The PDK used here is ASAP7 with modified .lib files: the timing, capacitance and power values were changed, while the .lef, .gds and wire RC files are unchanged. All results below are for the modified .lib, and differ from what the original PDK gives.

File: src/rtl/fc_pkg.sv
// Shared types and default sizing for the fully-connected activation packer.
// Build option: FC_PACK_ROUND_EN selects round-half-up requantization.
package fc_pkg;

  localparam int DEF_WIDTH = 8;
  localparam int DEF_IN    = 128;
  localparam int DEF_ACC_W = DEF_WIDTH * 2 + $clog2(85);
  localparam int DEF_SHIFT = 7;

  typedef enum logic {
    FILL = 1'b0,
    HOLD = 1'b1
  } pack_state_t;

  typedef logic [DEF_WIDTH-1:0] act_vec_t [0:DEF_IN-1];

endpackage

File: src/rtl/fc_requant.sv
// Combinational requantizer: drop negatives, shift, clamp to positive range.
// Build option: FC_PACK_ROUND_EN adds a half-LSB term before the shift.
module fc_requant #(
  parameter int ACC_WIDTH = 23,
  parameter int WIDTH     = 8,
  parameter int SHIFT     = 7
) (
  input  logic [ACC_WIDTH-1:0] acc,
  output logic [WIDTH-1:0]     act
);

  localparam logic signed [ACC_WIDTH:0] MAXV =
    (ACC_WIDTH+1)'((1 << (WIDTH-1)) - 1);

  logic signed [ACC_WIDTH:0] ext;
  logic signed [ACC_WIDTH:0] sum;
  logic signed [ACC_WIDTH:0] shd;

  assign ext = {acc[ACC_WIDTH-1], acc};

`ifdef FC_PACK_ROUND_EN
  localparam int RS = (SHIFT > 0) ? SHIFT - 1 : 0;
  localparam logic signed [ACC_WIDTH:0] RND =
    (SHIFT > 0) ? ((ACC_WIDTH+1)'(1) << RS) : '0;
  // One extra bit keeps the rounded maximum positive value from wrapping.
  assign sum = ext + RND;
`else
  assign sum = ext;
`endif

  assign shd = sum >>> SHIFT;

  always_comb begin
    act = WIDTH'(shd);
    unique case (1'b1)
      acc[ACC_WIDTH-1]: act = '0;
      (shd > MAXV):     act = WIDTH'(MAXV);
      default:          act = WIDTH'(shd);
    endcase
  end

endmodule

File: src/rtl/fc_act_packer.sv
// Packs a serial stream of requantized accumulator results into a held vector.
// Build option: FC_PACK_ROUND_EN enables rounding in fc_requant.
module fc_act_packer
  import fc_pkg::*;
#(
  parameter int WIDTH     = DEF_WIDTH,
  parameter int IN        = DEF_IN,
  parameter int ACC_WIDTH = WIDTH * 2 + $clog2(85),
  parameter int SHIFT     = DEF_SHIFT
) (
  input  logic                     clk,
  input  logic                     rst_n,
  input  logic                     s_valid,
  output logic                     s_ready,
  input  logic [ACC_WIDTH-1:0]     s_data,
  input  logic                     s_last,
  output logic                     m_valid,
  input  logic                     m_ready,
  output logic [WIDTH-1:0]         m_data [0:IN-1],
  output logic [$clog2(IN+1)-1:0]  count,
  output logic                     err_short
);

  localparam int CW = $clog2(IN + 1);
  localparam int IW = (IN > 1) ? $clog2(IN) : 1;

  pack_state_t      state;
  pack_state_t      nxt;
  logic [WIDTH-1:0] act;
  logic [IW-1:0]    idx;
  logic             acc;
  logic             last_full;
  logic             take;

  fc_requant #(
    .ACC_WIDTH(ACC_WIDTH),
    .WIDTH    (WIDTH),
    .SHIFT    (SHIFT)
  ) u_rq (
    .acc(s_data),
    .act(act)
  );

  assign idx       = count[IW-1:0];
  assign acc       = s_valid && s_ready;
  assign take      = m_valid && m_ready;
  assign last_full = (count == CW'(IN - 1));

  always_ff @(posedge clk or negedge rst_n) begin
    if (!rst_n) state <= FILL;
    else        state <= nxt;
  end

  always_comb begin
    nxt     = state;
    s_ready = 1'b0;
    m_valid = 1'b0;
    unique case (state)
      FILL: begin
        s_ready = 1'b1;
        if (acc && (s_last || last_full)) nxt = HOLD;
      end
      HOLD: begin
        m_valid = 1'b1;
        if (m_ready) nxt = FILL;
      end
      default: nxt = FILL;
    endcase
  end

  // Entries are cleared on release so a short next vector leaves zeros.
  always_ff @(posedge clk or negedge rst_n) begin
    if (!rst_n) begin
      count     <= '0;
      err_short <= 1'b0;
      for (int i = 0; i < IN; i++) m_data[i] <= '0;
    end else if (take) begin
      count <= '0;
      for (int i = 0; i < IN; i++) m_data[i] <= '0;
    end else if (acc) begin
      m_data[idx] <= act;
      count       <= count + CW'(1);
      if (s_last && !last_full) err_short <= 1'b1;
    end
  end

endmodule

File: config.mk
export PLATFORM = asap7
export DESIGN_NAME = fc_act_packer
export DESIGN_NICKNAME = d
export VERILOG_FILES = /design/src/rtl/fc_pkg.sv /design/src/rtl/fc_requant.sv /design/src/rtl/fc_act_packer.sv
export SDC_FILE = /design/constraint.sdc
export NUM_CORES = 1
export LEC_CHECK = 0
export BC_NLDM_LIB_FILES = /design/modified/asap7sc7p5t_AO_RVT_FF_nldm_211120.lib /design/modified/asap7sc7p5t_INVBUF_RVT_FF_nldm_220122.lib /design/modified/asap7sc7p5t_OA_RVT_FF_nldm_211120.lib /design/modified/asap7sc7p5t_SIMPLE_RVT_FF_nldm_211120.lib /design/modified/asap7sc7p5t_SEQ_RVT_FF_nldm_220123.lib
export BUFFER_PORTS_ARGS = -buffer_cell BUFx2_ASAP7_75t_R
export CORE_MARGIN = 2.5
export CORE_UTILIZATION = 45
export CORNER = BC
export DETAILED_ROUTE_END_ITERATION = 8
export PLACE_DENSITY = 0.72
export SYNTH_ARGS = -nofsm -noshare
export SYNTH_HDL_FRONTEND = slang
export SYNTH_SLANG_ARGS = --single-unit
export TNS_END_PERCENT = 5
File: constraint.sdc
# times in ps, capacitances in fF
create_clock -name clk -period 150 [get_ports clk]
set_input_delay 7.5 -clock clk [delete_from_list [all_inputs] [get_ports clk]]
set_output_delay 7.5 -clock clk [all_outputs]
set_load 0.5 [all_outputs]
File: asap7_excerpts/config.mk
# From asap7/config.mk (excerpt)
# The design's config.mk overrides what is set with ?=.
export DONT_USE_CELLS          = *x1p*_ASAP7* *xp*_ASAP7*
export DONT_USE_CELLS          += SDF* ICG*
export IO_PLACER_H             ?= M4
export IO_PLACER_V             ?= M5
export PLACE_DENSITY ?= 0.60
export MIN_ROUTING_LAYER       ?= M2
export MIN_CLK_ROUTING_LAYER   ?= M4
export MAX_ROUTING_LAYER       ?= M7
File: asap7_excerpts/tech.lef
# From asap7/lef/asap7_tech_1x_201209.lef (excerpt)
LAYER M2
  TYPE ROUTING ;
  DIRECTION HORIZONTAL ;
  WIDTH 0.018 ;
  PITCH 0.045 0.036 ;
END M2
LAYER M3
  TYPE ROUTING ;
  DIRECTION VERTICAL ;
  PITCH 0.036 ;
  WIDTH 0.018 ;
END M3
LAYER M4
  TYPE ROUTING ;
  DIRECTION HORIZONTAL ;
  PITCH 0.048 ;
  WIDTH 0.024 ;
END M4
LAYER M5
  TYPE ROUTING ;
  DIRECTION VERTICAL ;
  PITCH 0.048 ;
  WIDTH 0.024 ;
END M5
LAYER M6
  TYPE ROUTING ;
  DIRECTION HORIZONTAL ;
  PITCH 0.064 ;
  WIDTH 0.032 ;
END M6
LAYER M7
  TYPE ROUTING ;
  DIRECTION VERTICAL ;
  PITCH 0.064 ;
  WIDTH 0.032 ;
  TYPE ROUTING ;
  DIRECTION VERTICAL ;
END M7
# From asap7/lef/asap7sc7p5t_28_R_1x_220121a.lef (excerpt)
SITE asap7sc7p5t
  CLASS CORE ;
  SIZE 0.054 BY 0.270 ;
END asap7sc7p5t
File: asap7_excerpts/setRC.tcl
# From asap7/setRC.tcl (excerpt)
# Resistance in kohm and capacitance in fF, per um of wire. Final timing uses extracted values instead.
set_layer_rc -layer M2 -resistance 4.62311E-02 -capacitance 1.84542E-01
set_layer_rc -layer M3 -resistance 3.63251E-02 -capacitance 1.53955E-01
set_layer_rc -layer M4 -resistance 2.03083E-02 -capacitance 1.89434E-01
set_layer_rc -layer M5 -resistance 1.93005E-02 -capacitance 1.71593E-01
set_layer_rc -layer M6 -resistance 1.18619E-02 -capacitance 1.76146E-01
set_layer_rc -layer M7 -resistance 1.25311E-02 -capacitance 1.47030E-01
set_wire_rc -signal -resistance 3.23151E-02 -capacitance 1.73323E-01
set_wire_rc -clock -resistance 5.13971E-02 -capacitance 1.44549E-01
File: asap7_excerpts/modified/cells.lib
/* modified .lib: these are not the original PDK's values */
/* An excerpt, not the whole library; the values are the modified ones that the flow read. It holds,
   for a selection of cell families, the type with the most total area after synthesis of the first
   run. It also covers part of the worst setup path after layout of the first run. Delay tables are
   given for some arcs of that path, cut to the rows and columns near its slews and loads. Of an
   arc's conditions, only those that set its delay on the path are kept. Further tables are
   examples, with their first few index points only. Units and nominal conditions, the same in each
   file, are given once. Other cells, attributes and tables are omitted. */
/* /design/modified/asap7sc7p5t_AO_RVT_FF_nldm_211120.lib (modified) */
library (asap7sc7p5t_AO_RVT_FF_nldm_211120) {
  delay_model : table_lookup;
  capacitive_load_unit (1,ff);
  leakage_power_unit : "1pW";
  time_unit : "1ps";
  voltage_unit : "1V";
  nom_voltage : 0.77;
  lu_table_template (delay_template_7x7_x1) {
    variable_1 : input_net_transition;
    variable_2 : total_output_net_capacitance;
  }
  cell (AO21x1_ASAP7_75t_R) {
    area : 0.08748;
    leakage_power () {
      value : 97.598;
    }
    pin (Y) {
      direction : output;
      function : "(A1 * A2) + (B)";
      max_capacitance : 46.08;
      timing () {
        related_pin : "A1";
        timing_sense : positive_unate;
        timing_type : combinational;
        cell_rise (delay_template_7x7_x1) {
          index_1 ("5, 10, 20");
          index_2 ("0.72, 1.44");
          values ( \
            "13.0438, 15.4501", \
            "13.9726, 16.3828", \
            "15.5103, 17.9647" \
          );
        }
      }
    }
    pin (A1) {
      direction : input;
      capacitance : 0.818411;
      rise_capacitance : 0.818411;
      fall_capacitance : 0.807308;
    }
    pin (A2) {
      direction : input;
      capacitance : 0.837108;
      rise_capacitance : 0.837108;
      fall_capacitance : 0.836881;
    }
    pin (B) {
      direction : input;
      capacitance : 0.837491;
      rise_capacitance : 0.8274;
      fall_capacitance : 0.837491;
    }
  }
}
/* /design/modified/asap7sc7p5t_INVBUF_RVT_FF_nldm_220122.lib (modified) */
library (asap7sc7p5t_INVBUF_RVT_FF_nldm_211120) {
  lu_table_template (delay_template_7x7_x1) {
    variable_1 : input_net_transition;
    variable_2 : total_output_net_capacitance;
  }
  power_lut_template (power_template_7x7_x1) {
    variable_1 : input_transition_time;
    variable_2 : total_output_net_capacitance;
  }
  cell (BUFx3_ASAP7_75t_R) {
    area : 0.08748;
    leakage_power () {
      value : 100.458;
    }
    pin (Y) {
      direction : output;
      function : "A";
      max_capacitance : 92.16;
    }
    pin (A) {
      direction : input;
      capacitance : 0.915437;
      rise_capacitance : 0.915243;
      fall_capacitance : 0.915437;
    }
  }
  cell (BUFx6f_ASAP7_75t_R) {
    area : 0.1458;
    pin (Y) {
      direction : output;
      function : "A";
      max_capacitance : 184.32;
      timing () {
        related_pin : "A";
        timing_sense : positive_unate;
        timing_type : combinational;
        cell_fall (delay_template_7x7_x1) {
          index_1 ("10, 20, 40");
          index_2 ("2.88, 5.76, 11.52, 23.04");
          values ( \
            "11.2267, 12.5866, 14.9058, 18.9816", \
            "13.8101, 15.1911, 17.4678, 21.5413", \
            "17.5179, 18.9756, 21.3578, 25.5192" \
          );
        }
      }
    }
    pin (A) {
      direction : input;
      capacitance : 1.75977;
      rise_capacitance : 1.75977;
      fall_capacitance : 1.7551;
    }
  }
  cell (INVx1_ASAP7_75t_R) {
    area : 0.04374;
    leakage_power () {
      value : 36.8563;
    }
    pin (Y) {
      direction : output;
      function : "!A";
      max_capacitance : 46.08;
      internal_power () {
        related_pin : "A";
        rise_power (power_template_7x7_x1) {
          index_1 ("5, 10");
          index_2 ("0.72, 1.44, 2.88");
          values ( \
            "0.16392, 0.168822, 0.172845", \
            "0.157827, 0.160777, 0.163763" \
          );
        }
      }
    }
    pin (A) {
      direction : input;
      capacitance : 0.738413;
      rise_capacitance : 0.738372;
      fall_capacitance : 0.738413;
    }
  }
  cell (INVx2_ASAP7_75t_R) {
    area : 0.05832;
    pin (Y) {
      direction : output;
      function : "!A";
      max_capacitance : 92.16;
      timing () {
        related_pin : "A";
        timing_sense : negative_unate;
        timing_type : combinational;
        cell_fall (delay_template_7x7_x1) {
          index_1 ("20, 40");
          index_2 ("5.76, 11.52");
          values ( \
            "10.1887, 15.1274", \
            "13.231, 19.4288" \
          );
        }
      }
    }
    pin (A) {
      direction : input;
      capacitance : 1.42609;
      rise_capacitance : 1.42505;
      fall_capacitance : 1.42609;
    }
  }
}
/* /design/modified/asap7sc7p5t_OA_RVT_FF_nldm_211120.lib (modified) */
library (asap7sc7p5t_OA_RVT_FF_nldm_211120) {
  lu_table_template (delay_template_7x7_x1) {
    variable_1 : input_net_transition;
    variable_2 : total_output_net_capacitance;
  }
  power_lut_template (power_template_7x7_x1) {
    variable_1 : input_transition_time;
    variable_2 : total_output_net_capacitance;
  }
  cell (OAI22x1_ASAP7_75t_R) {
    area : 0.1458;
    leakage_power () {
      value : 122.48;
    }
    pin (Y) {
      direction : output;
      function : "(!A1 * !A2) + (!B1 * !B2)";
      max_capacitance : 46.08;
      timing () {
        related_pin : "A2";
        timing_sense : negative_unate;
        timing_type : combinational;
        when : "(!A1 * B1 * !B2)";
        cell_rise (delay_template_7x7_x1) {
          index_1 ("10, 20, 40");
          index_2 ("0.72, 1.44, 2.88");
          values ( \
            "9.31383, 11.3833, 15.4193", \
            "11.6552, 14.318, 18.7065", \
            "14.9657, 18.4195, 24.0986" \
          );
        }
      }
      internal_power () {
        related_pin : "B2";
        when : "(!A1 * A2 * !B1)";
        rise_power (power_template_7x7_x1) {
          index_1 ("5, 10, 20");
          index_2 ("0.72, 1.44, 2.88");
          values ( \
            "0.625074, 0.626733, 0.630716", \
            "0.614363, 0.614875, 0.621871", \
            "0.61243, 0.613672, 0.610891" \
          );
        }
      }
    }
    pin (A1) {
      direction : input;
      capacitance : 1.55693;
      rise_capacitance : 1.53568;
      fall_capacitance : 1.55693;
    }
    pin (A2) {
      direction : input;
      capacitance : 1.73575;
      rise_capacitance : 1.73575;
      fall_capacitance : 1.7345;
    }
    pin (B1) {
      direction : input;
      capacitance : 1.43571;
      rise_capacitance : 1.43391;
      fall_capacitance : 1.43571;
    }
    pin (B2) {
      direction : input;
      capacitance : 1.62404;
      rise_capacitance : 1.62404;
      fall_capacitance : 1.60265;
    }
  }
}
/* /design/modified/asap7sc7p5t_SIMPLE_RVT_FF_nldm_211120.lib (modified) */
library (asap7sc7p5t_SIMPLE_RVT_FF_nldm_250407) {
  lu_table_template (delay_template_7x7) {
    variable_1 : input_net_transition;
    variable_2 : total_output_net_capacitance;
  }
  cell (AND3x1_ASAP7_75t_R) {
    area : 0.08748;
    cell_leakage_power : 43.848;
    leakage_power () {
      value : 43.848;
    }
    pin (Y) {
      direction : output;
      function : "(A * B * C)";
      max_capacitance : 46.08;
      timing () {
        related_pin : "A";
        timing_sense : positive_unate;
        timing_type : combinational;
        cell_rise (delay_template_7x7) {
          index_1 ("5, 10");
          index_2 ("0.72, 1.44, 2.88");
          values ( \
            "15.393, 17.8948, 22.1667", \
            "16.6202, 19.108, 23.3733" \
          );
        }
      }
    }
    pin (A) {
      direction : input;
      capacitance : 0.712121;
      rise_capacitance : 0.71114;
      fall_capacitance : 0.712121;
    }
    pin (B) {
      direction : input;
      capacitance : 0.667567;
      rise_capacitance : 0.667567;
      fall_capacitance : 0.655391;
    }
    pin (C) {
      direction : input;
      capacitance : 0.703505;
      rise_capacitance : 0.703505;
      fall_capacitance : 0.690491;
    }
  }
  cell (NAND2x2_ASAP7_75t_R) {
    area : 0.1458;
    cell_leakage_power : 163.573;
    leakage_power () {
      value : 163.573;
    }
    pin (Y) {
      direction : output;
      function : "(!A) + (!B)";
      max_capacitance : 92.16;
      timing () {
        related_pin : "A";
        timing_sense : negative_unate;
        timing_type : combinational;
        cell_rise (delay_template_7x7) {
          index_1 ("5, 10, 20");
          index_2 ("1.44, 2.88");
          values ( \
            "5.62263, 7.09551", \
            "6.82449, 8.30631", \
            "8.9244, 10.6981" \
          );
        }
      }
    }
    pin (A) {
      direction : input;
      capacitance : 2.56089;
      rise_capacitance : 2.56089;
      fall_capacitance : 2.48415;
    }
    pin (B) {
      direction : input;
      capacitance : 2.71055;
      rise_capacitance : 2.7059;
      fall_capacitance : 2.71055;
    }
  }
  cell (NOR3x2_ASAP7_75t_R) {
    area : 0.2916;
    cell_leakage_power : 69.8208;
    leakage_power () {
      value : 69.8208;
    }
    pin (Y) {
      direction : output;
      function : "(!A * !B * !C)";
      max_capacitance : 92.16;
      timing () {
        related_pin : "A";
        timing_sense : negative_unate;
        timing_type : combinational;
        cell_rise (delay_template_7x7) {
          index_1 ("5, 10, 20");
          index_2 ("1.44, 2.88, 5.76");
          values ( \
            "7.03757, 9.16556, 13.229", \
            "8.4451, 10.5828, 14.6649", \
            "10.2207, 13.0266, 17.6648" \
          );
        }
      }
    }
    pin (A) {
      direction : input;
      capacitance : 2.63943;
      rise_capacitance : 2.63943;
      fall_capacitance : 2.62985;
    }
    pin (B) {
      direction : input;
      capacitance : 2.58025;
      rise_capacitance : 2.49002;
      fall_capacitance : 2.58025;
    }
    pin (C) {
      direction : input;
      capacitance : 2.39501;
      rise_capacitance : 2.29768;
      fall_capacitance : 2.39501;
    }
  }
  cell (OR3x1_ASAP7_75t_R) {
    area : 0.08748;
    cell_leakage_power : 50.9647;
    leakage_power () {
      value : 50.9647;
    }
    pin (Y) {
      direction : output;
      function : "(A) + (B) + (C)";
      max_capacitance : 46.08;
      timing () {
        related_pin : "B";
        timing_sense : positive_unate;
        timing_type : combinational;
        cell_fall (delay_template_7x7) {
          index_1 ("5, 10");
          index_2 ("1.44, 2.88");
          values ( \
            "19.8211, 23.6961", \
            "20.7777, 24.648" \
          );
        }
      }
    }
    pin (A) {
      direction : input;
      capacitance : 0.673306;
      rise_capacitance : 0.673306;
      fall_capacitance : 0.672041;
    }
    pin (B) {
      direction : input;
      capacitance : 0.631583;
      rise_capacitance : 0.619504;
      fall_capacitance : 0.631583;
    }
    pin (C) {
      direction : input;
      capacitance : 0.665656;
      rise_capacitance : 0.652158;
      fall_capacitance : 0.665656;
    }
  }
  cell (OR5x1_ASAP7_75t_R) {
    area : 0.11664;
    pin (Y) {
      direction : output;
      function : "(A) + (B) + (C) + (D) + (E)";
      max_capacitance : 46.08;
      timing () {
        related_pin : "A";
        timing_sense : positive_unate;
        timing_type : combinational;
        cell_fall (delay_template_7x7) {
          index_1 ("5, 10");
          index_2 ("2.88, 5.76, 11.52");
          values ( \
            "30.1727, 37.9087, 51.3083", \
            "31.079, 38.8185, 52.2254" \
          );
        }
      }
    }
    pin (A) {
      direction : input;
      capacitance : 0.58436;
      rise_capacitance : 0.58436;
      fall_capacitance : 0.582399;
    }
    pin (B) {
      direction : input;
      capacitance : 0.538152;
      rise_capacitance : 0.526417;
      fall_capacitance : 0.538152;
    }
    pin (C) {
      direction : input;
      capacitance : 0.536088;
      rise_capacitance : 0.523783;
      fall_capacitance : 0.536088;
    }
    pin (D) {
      direction : input;
      capacitance : 0.536506;
      rise_capacitance : 0.523245;
      fall_capacitance : 0.536506;
    }
    pin (E) {
      direction : input;
      capacitance : 0.578498;
      rise_capacitance : 0.564393;
      fall_capacitance : 0.578498;
    }
  }
  cell (TIEHIx1_ASAP7_75t_R) {
    area : 0.04374;
    cell_leakage_power : 1.08106;
    leakage_power () {
      value : 1.08106;
    }
    pin (H) {
      direction : output;
      function : "1";
    }
  }
  cell (XNOR2x2_ASAP7_75t_R) {
    area : 0.16038;
    cell_leakage_power : 168.258;
    leakage_power () {
      value : 168.258;
    }
    pin (Y) {
      direction : output;
      function : "(A * B) + (!A * !B)";
      max_capacitance : 92.16;
      timing () {
        related_pin : "A";
        timing_sense : non_unate;
        timing_type : combinational;
        cell_rise (delay_template_7x7) {
          index_1 ("5, 10");
          index_2 ("1.44, 2.88");
          values ( \
            "18.6618, 20.7024", \
            "19.7016, 21.7472" \
          );
        }
      }
    }
    pin (A) {
      direction : input;
      capacitance : 1.41773;
      rise_capacitance : 1.40934;
      fall_capacitance : 1.41773;
    }
    pin (B) {
      direction : input;
      capacitance : 1.32879;
      rise_capacitance : 1.32879;
      fall_capacitance : 1.20286;
    }
  }
}
/* /design/modified/asap7sc7p5t_SEQ_RVT_FF_nldm_220123.lib (modified) */
library (asap7sc7p5t_SEQ_RVT_FF_nldm_220123) {
  lu_table_template (delay_template_7x7) {
    variable_1 : input_net_transition;
    variable_2 : total_output_net_capacitance;
  }
  power_lut_template (passive_power_template_7x1) {
    variable_1 : input_transition_time;
  }
  cell (DFFASRHQNx1_ASAP7_75t_R) {
    area : 0.37908;
    leakage_power () {
      value : 261.219;
    }
    pin (QN) {
      direction : output;
      function : "IQN";
      max_capacitance : 46.08;
      timing () {
        related_pin : "CLK";
        timing_sense : non_unate;
        timing_type : rising_edge;
        cell_rise (delay_template_7x7) {
          index_1 ("10, 20");
          index_2 ("1.44, 2.88, 5.76, 11.52");
          values ( \
            "33.6008, 38.2667, 46.0075, 59.2075", \
            "35.7674, 40.4329, 48.1761, 61.3711" \
          );
        }
      }
    }
    pin (CLK) {
      direction : input;
      capacitance : 0.457868;
      rise_capacitance : 0.457868;
      fall_capacitance : 0.457692;
      internal_power () {
        when : "(!D * !RESETN * !SETN * !QN)";
        rise_power (passive_power_template_7x1) {
          index_1 ("5, 10, 20");
          values ( \
            "0.37464, 0.369219, 0.363969" \
          );
        }
      }
    }
    pin (D) {
      direction : input;
      capacitance : 0.56732;
      rise_capacitance : 0.56732;
      fall_capacitance : 0.564665;
    }
    pin (RESETN) {
      direction : input;
      capacitance : 0.730647;
      rise_capacitance : 0.730647;
      fall_capacitance : 0.728276;
    }
    pin (SETN) {
      direction : input;
      capacitance : 1.05966;
      rise_capacitance : 1.05752;
      fall_capacitance : 1.05966;
    }
    ff (IQN,IQNN) {
      clear : "!SETN";
      clocked_on : "CLK";
      next_state : "!D";
      preset : "!RESETN";
    }
  }
}
The following results are with the modified .lib, not the original.
# Word level (Yosys, flattened, before mapping)
# Cells that the tools add are included.
word_totals:
  ff_bits: 1034
  elab_cells: 161
op_classes:
  eq_ne: 1
  n_reduce_logical: 9
  muxes: 13
  magnitude_cmp: 3
  addsub: 1
  bitwise_logic: 3
op_table:
  columns: ["cell", "n"]
  rows:
  - ["$mux W1024", 2]
  - ["$bwmux W1024", 1]
  - ["$demux W8 S7", 1]
  - ["$mux W8", 3]
  - ["$gt A16 B8 Y1 const B", 1]
  - ["$pmux W8 S2", 1]
  - ["$add A8 B1 Y8 const B", 1]
  - ["$eq A8 B7 Y1 const B", 1]
  - ["$ge A8 B8 Y1 const B", 1]
  - ["$lt A8 B1 Y1 const B", 1]
  - ["$not A7 Y8", 1]
  - ["$logic_and A1 B1 Y1", 5]
  - ["$mux W1", 4]
  - ["$reduce_and A3 Y1", 1]
  - ["$not A1 Y1", 2]
  - ["$pmux W1 S2", 1]
  - ["$reduce_bool A2 Y1", 1]
  - ["$logic_not A1 Y1", 1]
  - ["$logic_or A1 B1 Y1", 1]

# Depth between registers and ports, before layout
# Gate-level depths: netlist of the first run.
logic_depth:
  depth_word: 8
  depth_mapped: 8

# Cells and area by module
# From an unflattened synthesis of the first run, not the netlist that was laid out.
unflattened:
  hier_cells: 5327
  area_unflattened_um2: 752.590
by_module_without_submodules:
  columns: ["module", "area_each_um2", "seq_area_each_um2", "cells_per_inst", "instances"]
  rows:
  - ["fc_act_packer", 750.462, 391.969, 5313, 1]
  - ["fc_requant", 2.129, 0.000, 14, 1]

# Worst setup path after synthesis of the first run
# OpenSTA, ideal clock, no wires.
synth_timing:
  path_type: "flip-flop to flip-flop"
  startpoint: "reg state"
  endpoint: "reg m_data[320] in the netlist's numbering"
  slack_ps: -21.7
  t_arrival_ps: 159.2
  period_less_slack_ps: 171.7
  stages_incl_launch_ff: 7
  required_time_ps: 137.5
  n_path_buf: 2
  setup_time_ps: 12.5
  path_cell_list: "DFFASRHQNx1 > BUFx4f > NAND2x1 > OR5x1 > OR4x1 > BUFx3 > OAI22x1"
synth_via:
  elab_chain_len: 3
  elab_cells_between_ends: 6
  cone_classes: "mux (3); reduce/logical (3)"
synth_rtl:
  columns: ["element", "line", "source"]
  rows:
  - ["from (decl)", "fc_act_packer.sv:27", "pack_state_t state;"]
  - ["from (signal assigned)", "fc_act_packer.sv:51", "else state <= nxt;"]
  - ["$mux W1", "fc_act_packer.sv:58", "unique case (state)"]
  - ["$logic_and A1 B1 Y1 (on tied branches)", "fc_act_packer.sv:46, fc_act_packer.sv:45", null]
  - ["$mux W1024 / $reduce_bool A2 Y1 (equally long branches)", null, null]
  - ["to (signal, indexed assignment)", "fc_act_packer.sv:81", "m_data[idx] <= act;"]
  - ["to (decl)", "fc_act_packer.sv:19", "output logic [WIDTH-1:0] m_data [0:IN-1],"]
# Several ways; a longest one is shown, not always the timed one.
# A chain may end at the register's enable or synchronous reset.

# Final worst setup path of the first run
layout_timing:
  startpoint: "reg state"
  endpoint: "reg m_data[435] in the netlist's numbering"
# The elaborated chain is that of the path after synthesis.

# The excerpt's cells in the synthesized netlist of the first run
synth_cell_usage:
  columns: ["lib_cell", "n", "area_um2"]
  rows:
  - ["DFFASRHQNx1", 906, 343.446]
  - ["OAI22x1", 833, 121.451]
  - ["INVx1", 902, 39.453]
  - ["BUFx3", 233, 20.383]
  - ["AO21x1", 151, 13.209]
  - ["BUFx6f", 59, 8.602]
  - ["OR3x1", 90, 7.873]
  - ["NAND2x2", 25, 3.645]
  - ["AND3x1", 16, 1.400]
  - ["NOR3x2", 3, 0.875]
  - ["OR5x1", 6, 0.700]
  - ["XNOR2x2", 2, 0.321]
  - ["INVx2", 5, 0.292]
  - ["TIEHIx1", 1, 0.044]
  - ["types not in the excerpt (27)", 424, 41.334]
  - ["total", 3656, 603.029]

# Cell delays on the worst setup path of the routed design of the first run
# Extracted parasitics: loads include the wires, and delays are computed at the effective capacitance, not at the whole load.
layout_launch:
  path_type: "flip-flop to flip-flop"
  launch_clk_at_ps: 70.9
layout_path_arcs:
  columns: ["lib_cell", "arc", "edge_in_out", "wire_delay_in_ps", "input_transition_ps", "fanout", "output_load_fF", "cell_delay_ps"]
  rows:
  - ["DFFASRHQNx1", "CLK to QN", "rise to rise", 0.0, 15.1, 3, 4.49, 43.6]
  - ["INVx2", "A to Y", "rise to fall", 0.2, 30.3, 6, 7.67, 13.1]
  - ["BUFx6f", "A to Y", "fall to fall", 1.2, 19.5, 5, 4.27, 14.1]
  - ["OR5x1", "A to Y", "fall to fall", 0.7, 6.8, 2, 4.87, 35.2]
  - ["BUFx6f", "A to Y", "fall to fall", 1.7, 32.0, 5, 5.04, 16.9]
  - ["OR3x1", "B to Y", "fall to fall", 0.3, 7.6, 1, 2.49, 22.9]
  - ["BUFx6f", "A to Y", "fall to fall", 0.4, 17.1, 7, 12.92, 15.7]
  - ["OAI22x1", "A2 to Y", "fall to rise", 2.8, 16.0, 1, 0.74, 10.8]
layout_path_end:
  t_arrival_ps: 250.7
  required_time_ps: 205.5
  slack_ps: -45.2

The following results are with the modified .lib, not the original.
==> impl_metrics.env, run 1 <==
export IMPL_netlist_area_um2=603.0
export IMPL_h_tree_depth=2
export IMPL_grt_pass1_wl_um=29960
export IMPL_cp_required_ps=205
export IMPL_layout_cells_non_filler=6116
export IMPL_p_leak_nw=384.6
export IMPL_fin_skew_ps=10.83
export IMPL_ios=1063
export IMPL_reg2reg_slack_ps=-45
export IMPL_clk_pin_slew_worst_paths_ps=17
export IMPL_cts_tree="built"
export IMPL_regArea_um2=343.4
export IMPL_startpoint="state"
export IMPL_worst_pin_slew_ps=170.6
export IMPL_final_nets=5778
export IMPL_vias=47171
export IMPL_ctsLongestPathBuffers=3
export IMPL_p_comb_share_pct=21.0
export IMPL_die_h_um=41.61
export IMPL_area_growth_pct=27.99
export IMPL_fmax_ghz=5.123
export IMPL_status="finished, violations left"
export IMPL_drive_above_1_share_pct=30.05
export IMPL_crit_path_start_kind="register"
export IMPL_yosysSeqAreaShare_pct=56.95
export IMPL_worstPathMaxFanout=7
export IMPL_drv_slew=0
export IMPL_avgSynthCellArea_um2=0.1649
export IMPL_period_share_pct=130.1
export IMPL_postSynthCellCount=3656
export IMPL_track_usage_pct=14.64
export IMPL_finalSetupViolCount=913
export IMPL_hold_viol=0
export IMPL_drcViolationCount=0
export IMPL_antenna_left=0
export IMPL_multi_input_area_um2=173.3
export IMPL_fin_crit_ps=195.2
export IMPL_dp_cells=5980
export IMPL_seqPwrFrac_pct=43.0
export IMPL_synthArstFlopShare_pct=100.0
export IMPL_grt_max_degree=76
export IMPL_grt_pass1_vias=39557
export IMPL_irDropWorstVdd_v=0.01062
export IMPL_worstReg2RegStart="state"
export IMPL_r2r_end="m_data[435]"
export IMPL_power_density_mw_per_mm2=18710
export IMPL_routedWlPerCell_um=3.614
export IMPL_drt_total_wl_um=22100
export IMPL_clock_sinks=906
export IMPL_io_buffers=927
export IMPL_yosys_warnings=1
export IMPL_reg2reg_depth=7
export IMPL_maxCapViolCount=0
export IMPL_rsz0062_at_grt="yes"
export IMPL_cts_root_buffer="BUFx8"
export IMPL_dr_first_iter_drc_count=1326
export IMPL_cts_buffers=38
export IMPL_path_class="register to register"
export IMPL_crit_path_end_kind="register"
export IMPL_switching_share_pct=37.61
export IMPL_insertion_delay_ps=72
export IMPL_fin_ws_ps=-45.21
export IMPL_hpwlAfterDp_um=17450
export IMPL_yosys_register_bits=906
export IMPL_maxSlewHeadroom_pct=46.70
export IMPL_start_util_pct=45.59
export IMPL_die_x_um=41.61
export IMPL_routabilityCongestion=0.6170
export IMPL_fillers=6622
export IMPL_netlist_cell_type_count=41
export IMPL_critPathArrivalTime_ps=251
export IMPL_dr_pass1_iters=4
export IMPL_p_int_mw=9.010
export IMPL_die_area_mm2=0.001731
export IMPL_switching_power_mw=5.431
export IMPL_final_common_cell="BUFx2"
export IMPL_layout_common_cells="BUFx2 (975), DFFASRHQNx1 (906), TIEHIx1 (906)"
export IMPL_worstHoldPathType="input port to asynchronous set/reset pin"
export IMPL_core_area_mm2=0.001323
export IMPL_yosys_most_used_dff="DFFASRHQNx1"
export IMPL_diodes=0
export IMPL_violations="negative setup slack"
export IMPL_power_frac_clock_pct=36.0
export IMPL_num_rows=134
export IMPL_finalCoreUtilization_pct=58.35
export IMPL_gr_total_overflow=0
export IMPL_viasPerCell=7.713
-- cell type report --
class                           instances  share of cell area, %
Multi-Input combinational cell       1317                  22.45
Tap cell                              336                  1.269
Timing Repair Buffer                 1544                  18.58
Tie cell                             1034                  5.860
Sequential cell                       906                  44.50
Clock buffer                           51                  1.863
Inverter                              909                  5.182
Clock inverter                         19                 0.2985
-- power by group through the flow --
stage / Clock, mW / Combinational, mW / Sequential, mW
2_1_floorplan: 0 / 1.78 / 6.35
3_3_place_gp: 0 / 2.85 / 6.37
3_5_place_dp: 0 / 2.87 / 6.37
4_1_cts: 5.18 / 2.98 / 6.23
5_1_grt: 5.40 / 3.16 / 6.22
6_report: 5.19 / 3.03 / 6.21
-- synth_stat cells, drive strengths merged (2+ instances only) --
master / count / area [um^2]
INV: 909 / 39.92
AO21: 151 / 13.21
OR2: 23 / 2.012
OR4: 33 / 3.412
AND5: 11 / 1.633
AOI21: 23 / 2.683
NOR2: 5 / 0.5540
OR5: 6 / 0.6998
XNOR2: 2 / 0.3208
BUF: 524 / 49.34
OR3: 90 / 7.873
AO32: 36 / 4.199
AND3: 20 / 2.012
AND2: 11 / 1.079
DFFASRHQN: 906 / 343.4
NOR3: 7 / 1.516
AND4: 9 / 0.9185
OA21: 5 / 0.5103
OA211: 8 / 0.9331
OAI22: 833 / 121.5
NAND2: 40 / 4.957
-- metrics by stage --
stage / setup TNS, ps / instance area, um^2 / setup WS (ps) / power [mW] / hold WS [ps]
after CTS: -27675 / 770.2 / -41.16 / 14.38 / 0.4030
after global placement: -25087 / 747.0 / -38.33 / 9.221 / 19.38
final: -31422 / 771.8 / -45.21 / 14.44 / 8.484
after floorplan: -12702 / 648.4 / -18.59 / 8.130 / -6.023
after global routing: -34918 / 771.8 / -49.14 / 14.77 / 2.985
after detailed placement: -25536 / 747.0 / -38.76 / 9.236 / 19.33
-- worst max-delay path, cell delays in order, from the launching register on --
cell and delay [ps]:
DFFASRHQNx1 44, INVx2 13, BUFx6f 14, OR5x1 35, BUFx6f 17, OR3x1 23
BUFx6f 16, OAI22x1 11
-- per-layer routing --
metal  wire (um)  track usage (%)
M7             0                0
M6             0                0
M3         10350            28.84
M5          1109            3.715
M2          6458            31.50
M4          4185            8.122
-- how the worst max path moves through the flow --
stage | endpoint | cells after the start | slack, ps
floorplan | m_data[320] | 6 | -19
global placement | m_data[436] | 7 | -38
detailed placement | m_data[434] | 7 | -39
CTS | m_data[21] | 6 | -41
global route | m_data[272] | 6 | -49
finish | m_data[435] | 7 | -45
-- registers in the layout, summed over array words and instances, names as in the netlist --
signal / count
m_data: 896
count: 8
err_short: 1
state: 1
-- logic make-up after synthesis --
family	Yosys count	synth area share [%]
AND/OR/NAND/NOR	255	4.422
XOR/XNOR	2	0.05319
other	2	0.01451
AO/OA/AOI/OAI	1058	23.75
buffers and inverters	1433	14.80
flip-flops	906	56.95
-- repair_timing --
action / 4_1_cts / 5_1_grt
hold buffers: 52 / 0
resized for setup: 50 / 19
endpoints found under the setup margin: 940 / 948
pin swaps: 220 / 89
setup buffers: 7 / 4
cloned: 1 / 2
hold endpoints to repair: 1467 / 0
Power figures use the tool's default switching activity.
==> run 2: changes to the inputs <==
--- a/config.mk
+++ b/config.mk
@@ -12,6 +12,7 @@
 export CORNER = BC
 export DETAILED_ROUTE_END_ITERATION = 8
 export PLACE_DENSITY = 0.72
+export SETUP_SLACK_MARGIN = 40.0
 export SYNTH_ARGS = -nofsm -noshare
 export SYNTH_HDL_FRONTEND = slang
 export SYNTH_SLANG_ARGS = --single-unit
The following results are with the modified .lib, not the original.
==> impl_metrics.env, run 2 (synthesis gave the netlist of run 1 again) <==
export IMPL_status="finished, violations left"
export IMPL_violations="negative setup slack"
export IMPL_largest_register_ffs=896
export IMPL_grt_max_degree=76
export IMPL_h_tree_depth=2
export IMPL_dp_slack_ps=-38.76
export IMPL_io_buffers=927
export IMPL_dr_first_iter_drc_count=1403
export IMPL_hpwlAfterDp_um=17450
export IMPL_die_x_um=41.61
export IMPL_regMostFlops="m_data"
export IMPL_crit_path_start_kind="register"
export IMPL_die_h_um=41.61
export IMPL_grt_pass1_wl_um=30020
export IMPL_p_leak_nw=386.7
export IMPL_insertion_delay_ps=71
export IMPL_routabilityCongestion=0.6170
export IMPL_slowest_delay_ps=43
export IMPL_regArea_um2=343.4
export IMPL_cts_tree="built"
export IMPL_period_share_pct=130.3
export IMPL_ios=1063
export IMPL_drcViolationCount=0
export IMPL_cpMostUsedCell="BUFx6f"
export IMPL_fin_crit_ps=195.5
export IMPL_cp_required_ps=204
export IMPL_place_area_um2=747.0
export IMPL_postLayoutCellArea_um2=774.1
export IMPL_core_area_mm2=0.001323
export IMPL_path_class="register to register"
export IMPL_finalSetupViolCount=914
export IMPL_cpMaxStageDelayCell="DFFASRHQNx1"
export IMPL_worst_pin_slew_ps=169.6
export IMPL_rsz0062_at_grt="yes"
export IMPL_path_buf_inv=4
export IMPL_worstHoldPathType="input port to register"
export IMPL_drt_total_wl_um=22110
export IMPL_track_usage_pct=14.66
export IMPL_worstReg2RegStart="state"
export IMPL_drive_above_1_share_pct=30.28
export IMPL_top_regs="m_data x896, count x8"
export IMPL_clock_sinks=906
export IMPL_grt_pass1_vias=39570
export IMPL_multi_input_area_um2=173.8
export IMPL_gr_total_overflow=0
export IMPL_area_growth_pct=28.36
export IMPL_start_util_pct=45.59
export IMPL_path_delay_family="simple AND/OR/NAND/NOR gates"
export IMPL_crit_path_cell_trace="INVx2, BUFx6f, OR5x1, BUFx6f, OR3x1, BUFx6f, OAI22x1"
export IMPL_dr_pass1_iters=6
export IMPL_min_path_cells=6
export IMPL_cts_buffers=38
export IMPL_worstPathMaxFanout=7
export IMPL_die_area_mm2=0.001731
export IMPL_irDropWorstVdd_v=0.01059
export IMPL_antenna_left=0
export IMPL_fin_ws_ps=-45.51
export IMPL_hold_viol=0
export IMPL_critPathArrivalTime_ps=249
export IMPL_holdCritStartpoint="s_valid"
export IMPL_reg2reg_slack_ps=-46
export IMPL_power_density_mw_per_mm2=18720
export IMPL_clk_pin_slew_worst_paths_ps=15
export IMPL_maxSlewHeadroom_pct=47.00
export IMPL_num_rows=134
export IMPL_routedWlPerCell_um=3.608
export IMPL_reg2reg_depth=7
export IMPL_viasPerCell=7.688
export IMPL_vias=47114
export IMPL_drv_slew=0
export IMPL_maxCapViolCount=0
export IMPL_final_common_cell="BUFx2"
export IMPL_layout_common_cells="BUFx2 (976), DFFASRHQNx1 (906), TIEHIx1 (906)"
export IMPL_fmax_ghz=5.115
export IMPL_fin_skew_ps=10.58
export IMPL_crit_path_end_kind="register"
export IMPL_diodes=0
export IMPL_fillers=6606
export IMPL_cts_root_buffer="BUFx8"
export IMPL_final_nets=5790
export IMPL_ctsLongestPathBuffers=3
export IMPL_r2r_end="m_data[432]"
export IMPL_min_to="m_data[744]"
-- run 2: final cells by class --
| cell class | count | area share [%] |
|---|---|---|
| inverters | 909 | 5.167 |
| tie cells | 1034 | 5.843 |
| clock inverters | 19 | 0.2976 |
| multi-input cells | 1315 | 22.46 |
| well taps | 336 | 1.266 |
| repair buffers | 1558 | 18.74 |
| clock buffers | 51 | 1.857 |
| flip-flops and latches | 906 | 44.37 |
-- run 2: worst max-delay path by stage --
stage / from / end / slack [ps] / cells past startpoint
floorplan: count[4] / m_data[320] / -19 / 6
CTS: count[5] / m_data[387] / -41 / 7
finish: state / m_data[432] / -46 / 7
detailed placement: state / m_data[434] / -39 / 7
global placement: state / m_data[436] / -38 / 7
global route: state / m_data[326] / -48 / 7
-- run 2: repair_timing --
item	in CTS	in global routing
endpoints found under the hold margin	1468	0
endpoints found under the setup margin	1813	1944
resized for setup	77	18
hold buffers	53	0
gates cloned	2	0
setup buffers	12	11
pin swaps	263	182
-- run 2: per-stage QoR --
step	cells	hold WS, ps	total power, mW	TNS (ps)	utilization [%]
finish	6128	8.155	14.49	-30667	58.52
global route	6128	2.702	14.82	-34583	58.52
CTS	6117	0.4030	14.42	-26767	58.38
detailed placement	5980	19.33	9.236	-25536	56.47
global placement	5980	19.38	9.221	-25087	56.47
floorplan	4688	-6.023	8.130	-12702	-
-- run 2: per-layer routing --
layer / global-route usage (%) / share of wire (%) / vias up / wire [um]
M2: 31.38 / 29 / 26218 / 6446
M7: 0 / 0 / - / 0
M4: 8.283 / 19 / 748 / 4186
M3: 28.84 / 47 / 5187 / 10330
M5: 3.834 / 5.2 / 4 / 1147
M6: 0 / 0.014 / 0 / 3
M1: - / - / 14957 / -
-- run 2: where the power goes --
group | leakage [nW] | switching [mW] | total, mW | internal (mW)
Combinational | 251 | 2.05 | 3.07 | 1.02
Clock | 12.6 | 3.19 | 5.20 | 2.00
Sequential | 124 | 0.207 | 6.21 | 6.01
-- run 2: worst reg2reg max path, stage delays in order, from the launching register on --
cell         delay [ps]
DFFASRHQNx1          43
INVx2                12
BUFx6f               14
OR5x1                39
BUFx6f               19
OR3x1                23
BUFx6f               16
OAI22x1              13
==> run 3: changes to the inputs <==
--- a/config.mk
+++ b/config.mk
@@ -5,13 +5,15 @@
 export SDC_FILE = /design/constraint.sdc
 export NUM_CORES = 1
 export LEC_CHECK = 0
+export ABC_AREA = 1
+export ABC_CLOCK_PERIOD_IN_PS = 150
 export BC_NLDM_LIB_FILES = /design/modified/asap7sc7p5t_AO_RVT_FF_nldm_211120.lib /design/modified/asap7sc7p5t_INVBUF_RVT_FF_nldm_220122.lib /design/modified/asap7sc7p5t_OA_RVT_FF_nldm_211120.lib /design/modified/asap7sc7p5t_SIMPLE_RVT_FF_nldm_211120.lib /design/modified/asap7sc7p5t_SEQ_RVT_FF_nldm_220123.lib
 export BUFFER_PORTS_ARGS = -buffer_cell BUFx2_ASAP7_75t_R
 export CORE_MARGIN = 2.5
 export CORE_UTILIZATION = 45
 export CORNER = BC
 export DETAILED_ROUTE_END_ITERATION = 8
-export PLACE_DENSITY = 0.72
+export PLACE_DENSITY = 0.71
 export SETUP_SLACK_MARGIN = 40.0
 export SYNTH_ARGS = -nofsm -noshare
 export SYNTH_HDL_FRONTEND = slang
The following results are with the modified .lib, not the original.
==> impl_metrics.env, run 3 <==
export IMPL_drv_slew=0
export IMPL_cts_root_buffer="BUFx8"
export IMPL_cts_tree="built"
export IMPL_place_area_um2=895.3
export IMPL_ctsLongestPathBuffers=3
export IMPL_hold_viol=0
export IMPL_gr_total_overflow=0
export IMPL_crit_path_end_kind="register"
export IMPL_die_area_mm2=0.002063
export IMPL_netlist_area_um2=735.1
export IMPL_final_nets=7532
export IMPL_hpwlAfterDp_um=18380
export IMPL_num_rows=148
export IMPL_p_leak_nw=542.3
export IMPL_h_tree_depth=2
export IMPL_min_path_cells=8
export IMPL_yosys_area_top_type="DFFASRHQNx1"
export IMPL_postLayoutCellArea_um2=922.1
export IMPL_worst_pin_slew_ps=269.2
export IMPL_start_util_pct=45.60
export IMPL_critPathArrivalTime_ps=249
export IMPL_netlist_cell_type_count=27
export IMPL_fin_skew_ps=9.674
export IMPL_grt_busiest_layer="M2"
export IMPL_dr_first_iter_drc_count=956
export IMPL_maxCapViolCount=0
export IMPL_use_m3_pct=25.56
export IMPL_grtUsagem2_pct=28.49
export IMPL_track_usage_pct=12.97
export IMPL_rsz0062_at_grt="yes"
export IMPL_synthArstFlopShare_pct=100.0
export IMPL_maxSlewHeadroom_pct=15.87
export IMPL_postSynthCellCount=5203
export IMPL_diodes=0
export IMPL_power_density_mw_per_mm2=16470
export IMPL_insertion_delay_ps=69
export IMPL_drcViolationCount=0
export IMPL_die_x_um=45.42
export IMPL_yosys_warnings=1
export IMPL_grt_pass1_wl_um=32260
export IMPL_yosys_register_bits=906
export IMPL_die_h_um=45.42
export IMPL_drive_above_1_share_pct=25.46
export IMPL_period_share_pct=131.6
export IMPL_fin_crit_ps=197.4
export IMPL_cp_required_ps=202
export IMPL_layout_common_cells="NAND2x1 (2051), BUFx2 (973), INVx1 (948)"
export IMPL_fillers=8232
export IMPL_drt_total_wl_um=23050
export IMPL_grt_max_degree=56
export IMPL_grtUsagem4_pct=7.007
export IMPL_reg2reg_depth=9
export IMPL_core_area_mm2=0.001612
export IMPL_worstHoldPathType="input port to register"
export IMPL_cts_buffers=39
export IMPL_ios=1063
export IMPL_clk_pin_slew_worst_paths_ps=16
export IMPL_dr_pass1_iters=4
export IMPL_yosysTopAreaCellShare_pct=46.72
export IMPL_violations="negative setup slack"
export IMPL_synth_most_common_cell="NAND2x1"
export IMPL_yosys_top_cells_count="NAND2x1 (2062), INVx1 (950), DFFASRHQNx1 (906), NAND3x1 (619), BUFx2 (297)"
export IMPL_area_growth_pct=25.44
export IMPL_viasPerCell=6.764
export IMPL_clock_sinks=906
export IMPL_status="finished, violations left"
export IMPL_irDropWorstVdd_v=0.01215
export IMPL_io_buffers=927
export IMPL_synthTopCellsByArea="DFFASRHQNx1 (47%), NAND2x1 (25%), NAND3x1 (14%)"
export IMPL_top_regs="m_data x896, count x8"
export IMPL_path_class="register to register"
export IMPL_crit_path_start_kind="register"
export IMPL_yosysSeqAreaShare_pct=46.72
export IMPL_routabilityCongestion=0.5963
export IMPL_grt_pass1_vias=46788
export IMPL_fmax_ghz=5.065
export IMPL_routedWlPerCell_um=2.916
export IMPL_yosys_most_used_dff="DFFASRHQNx1"
export IMPL_largest_register_ffs=896
export IMPL_avgSynthCellArea_um2=0.1413
export IMPL_regMostFlops="m_data"
export IMPL_whs_ps=7.129
export IMPL_worstPathMaxFanout=5
export IMPL_antenna_left=0
export IMPL_fin_ws_ps=-47.45
export IMPL_final_common_cell="NAND2x1"
export IMPL_finalSetupViolCount=914
export IMPL_vias=53459
==> run 3: changes by cell type after synthesis, moves of 49 or more <==
cell	previous run	this run
BUFx3	233	6
NAND2x1	15	2062
BUFx6f	59	10
NAND3x1	0	619
AO21x1	151	2
BUFx2	192	297
OAI22x1	833	0
OR3x1	90	0
NOR2x2	2	210
==> run 3: critical path, cell delays in order, from the launching register on <==
cell	delay [ps]
DFFASRHQNx1	43
BUFx6f	15
NOR2x2	15
NAND2x2	12
NOR2x2	14
BUFx10	17
NAND2x2	19
BUFx6f	16
NAND3x1	6
NAND2x1	6
==> run 3: final cells by class <==
type | instances | area, um^2 | area share [%]
Inverter | 982 | 44.03 | 4.775
Tap cell | 371 | 10.82 | 1.173
Clock inverter | 14 | 1.152 | 0.1249
Sequential cell | 906 | 343.4 | 37.25
Timing Repair Buffer | 1545 | 136.8 | 14.84
Clock buffer | 55 | 14.73 | 1.597
Multi-Input combinational cell | 2996 | 325.9 | 35.34
Tie cell | 1034 | 45.23 | 4.905
==> run 3: what timing repair did <==
item                                    4_1_cts  5_1_grt
hold endpoints to repair                    964        0
hold buffers                                 47        0
gates cloned                                  1        1
endpoints found under the setup margin     1813     1813
setup buffers                                22       23
pin swaps                                   464      272
==> run 3: routing by layer <==
metal,vias to the layer above,wire length [um]
M7,-,0
M6,0,23
M5,11,914
M4,658,3967
M3,4376,10750
M2,29850,7395
M1,18564,-
==> run 3: final timing paths <==
kind | start | end | slack [ps]
max | count[0] | m_data[321] | -47
min | s_valid | err_short | 7
max reg2reg | count[0] | m_data[321] | -47
min reg2reg | err_short | err_short | 30
max in group asynchronous | rst_n | m_data[793] | 44
min in group asynchronous | rst_n | m_data[678] | 11
==> run 3: through the flow <==
step,utilization (%),cells,setup TNS (ps),setup slack (ps),total power [mW]
after detailed placement,55.54,7740,-29166,-47.61,10.04
final,57.20,7903,-30140,-47.45,15.18
after CTS,56.97,7879,-27591,-40.80,15.15
after floorplan,-,6235,-44431,-56.04,8.725
after global placement,55.54,7740,-27915,-46.52,10.02
after global routing,57.20,7903,-35431,-49.44,15.60
==> run 3: report_power, final <==
group          switching (mW)  internal, mW
Clock                    3.15          1.98
Sequential              0.120          6.14
Combinational            2.80         0.980
Total                    6.08          9.11
==> run 3: cells by family (layout without fill, tap and decap cells) <==
kind of cell / Yosys count / in the layout / synth area share (%)
and+or+nand+nor: 2948 / 2948 / 43.28
AOI/OAI and AO/OA: 48 / 48 / 0.7537
other: 2 / 1034 / 0.01190
buffers and inverters: 1299 / 2596 / 9.235
DFF: 906 / 906 / 46.72
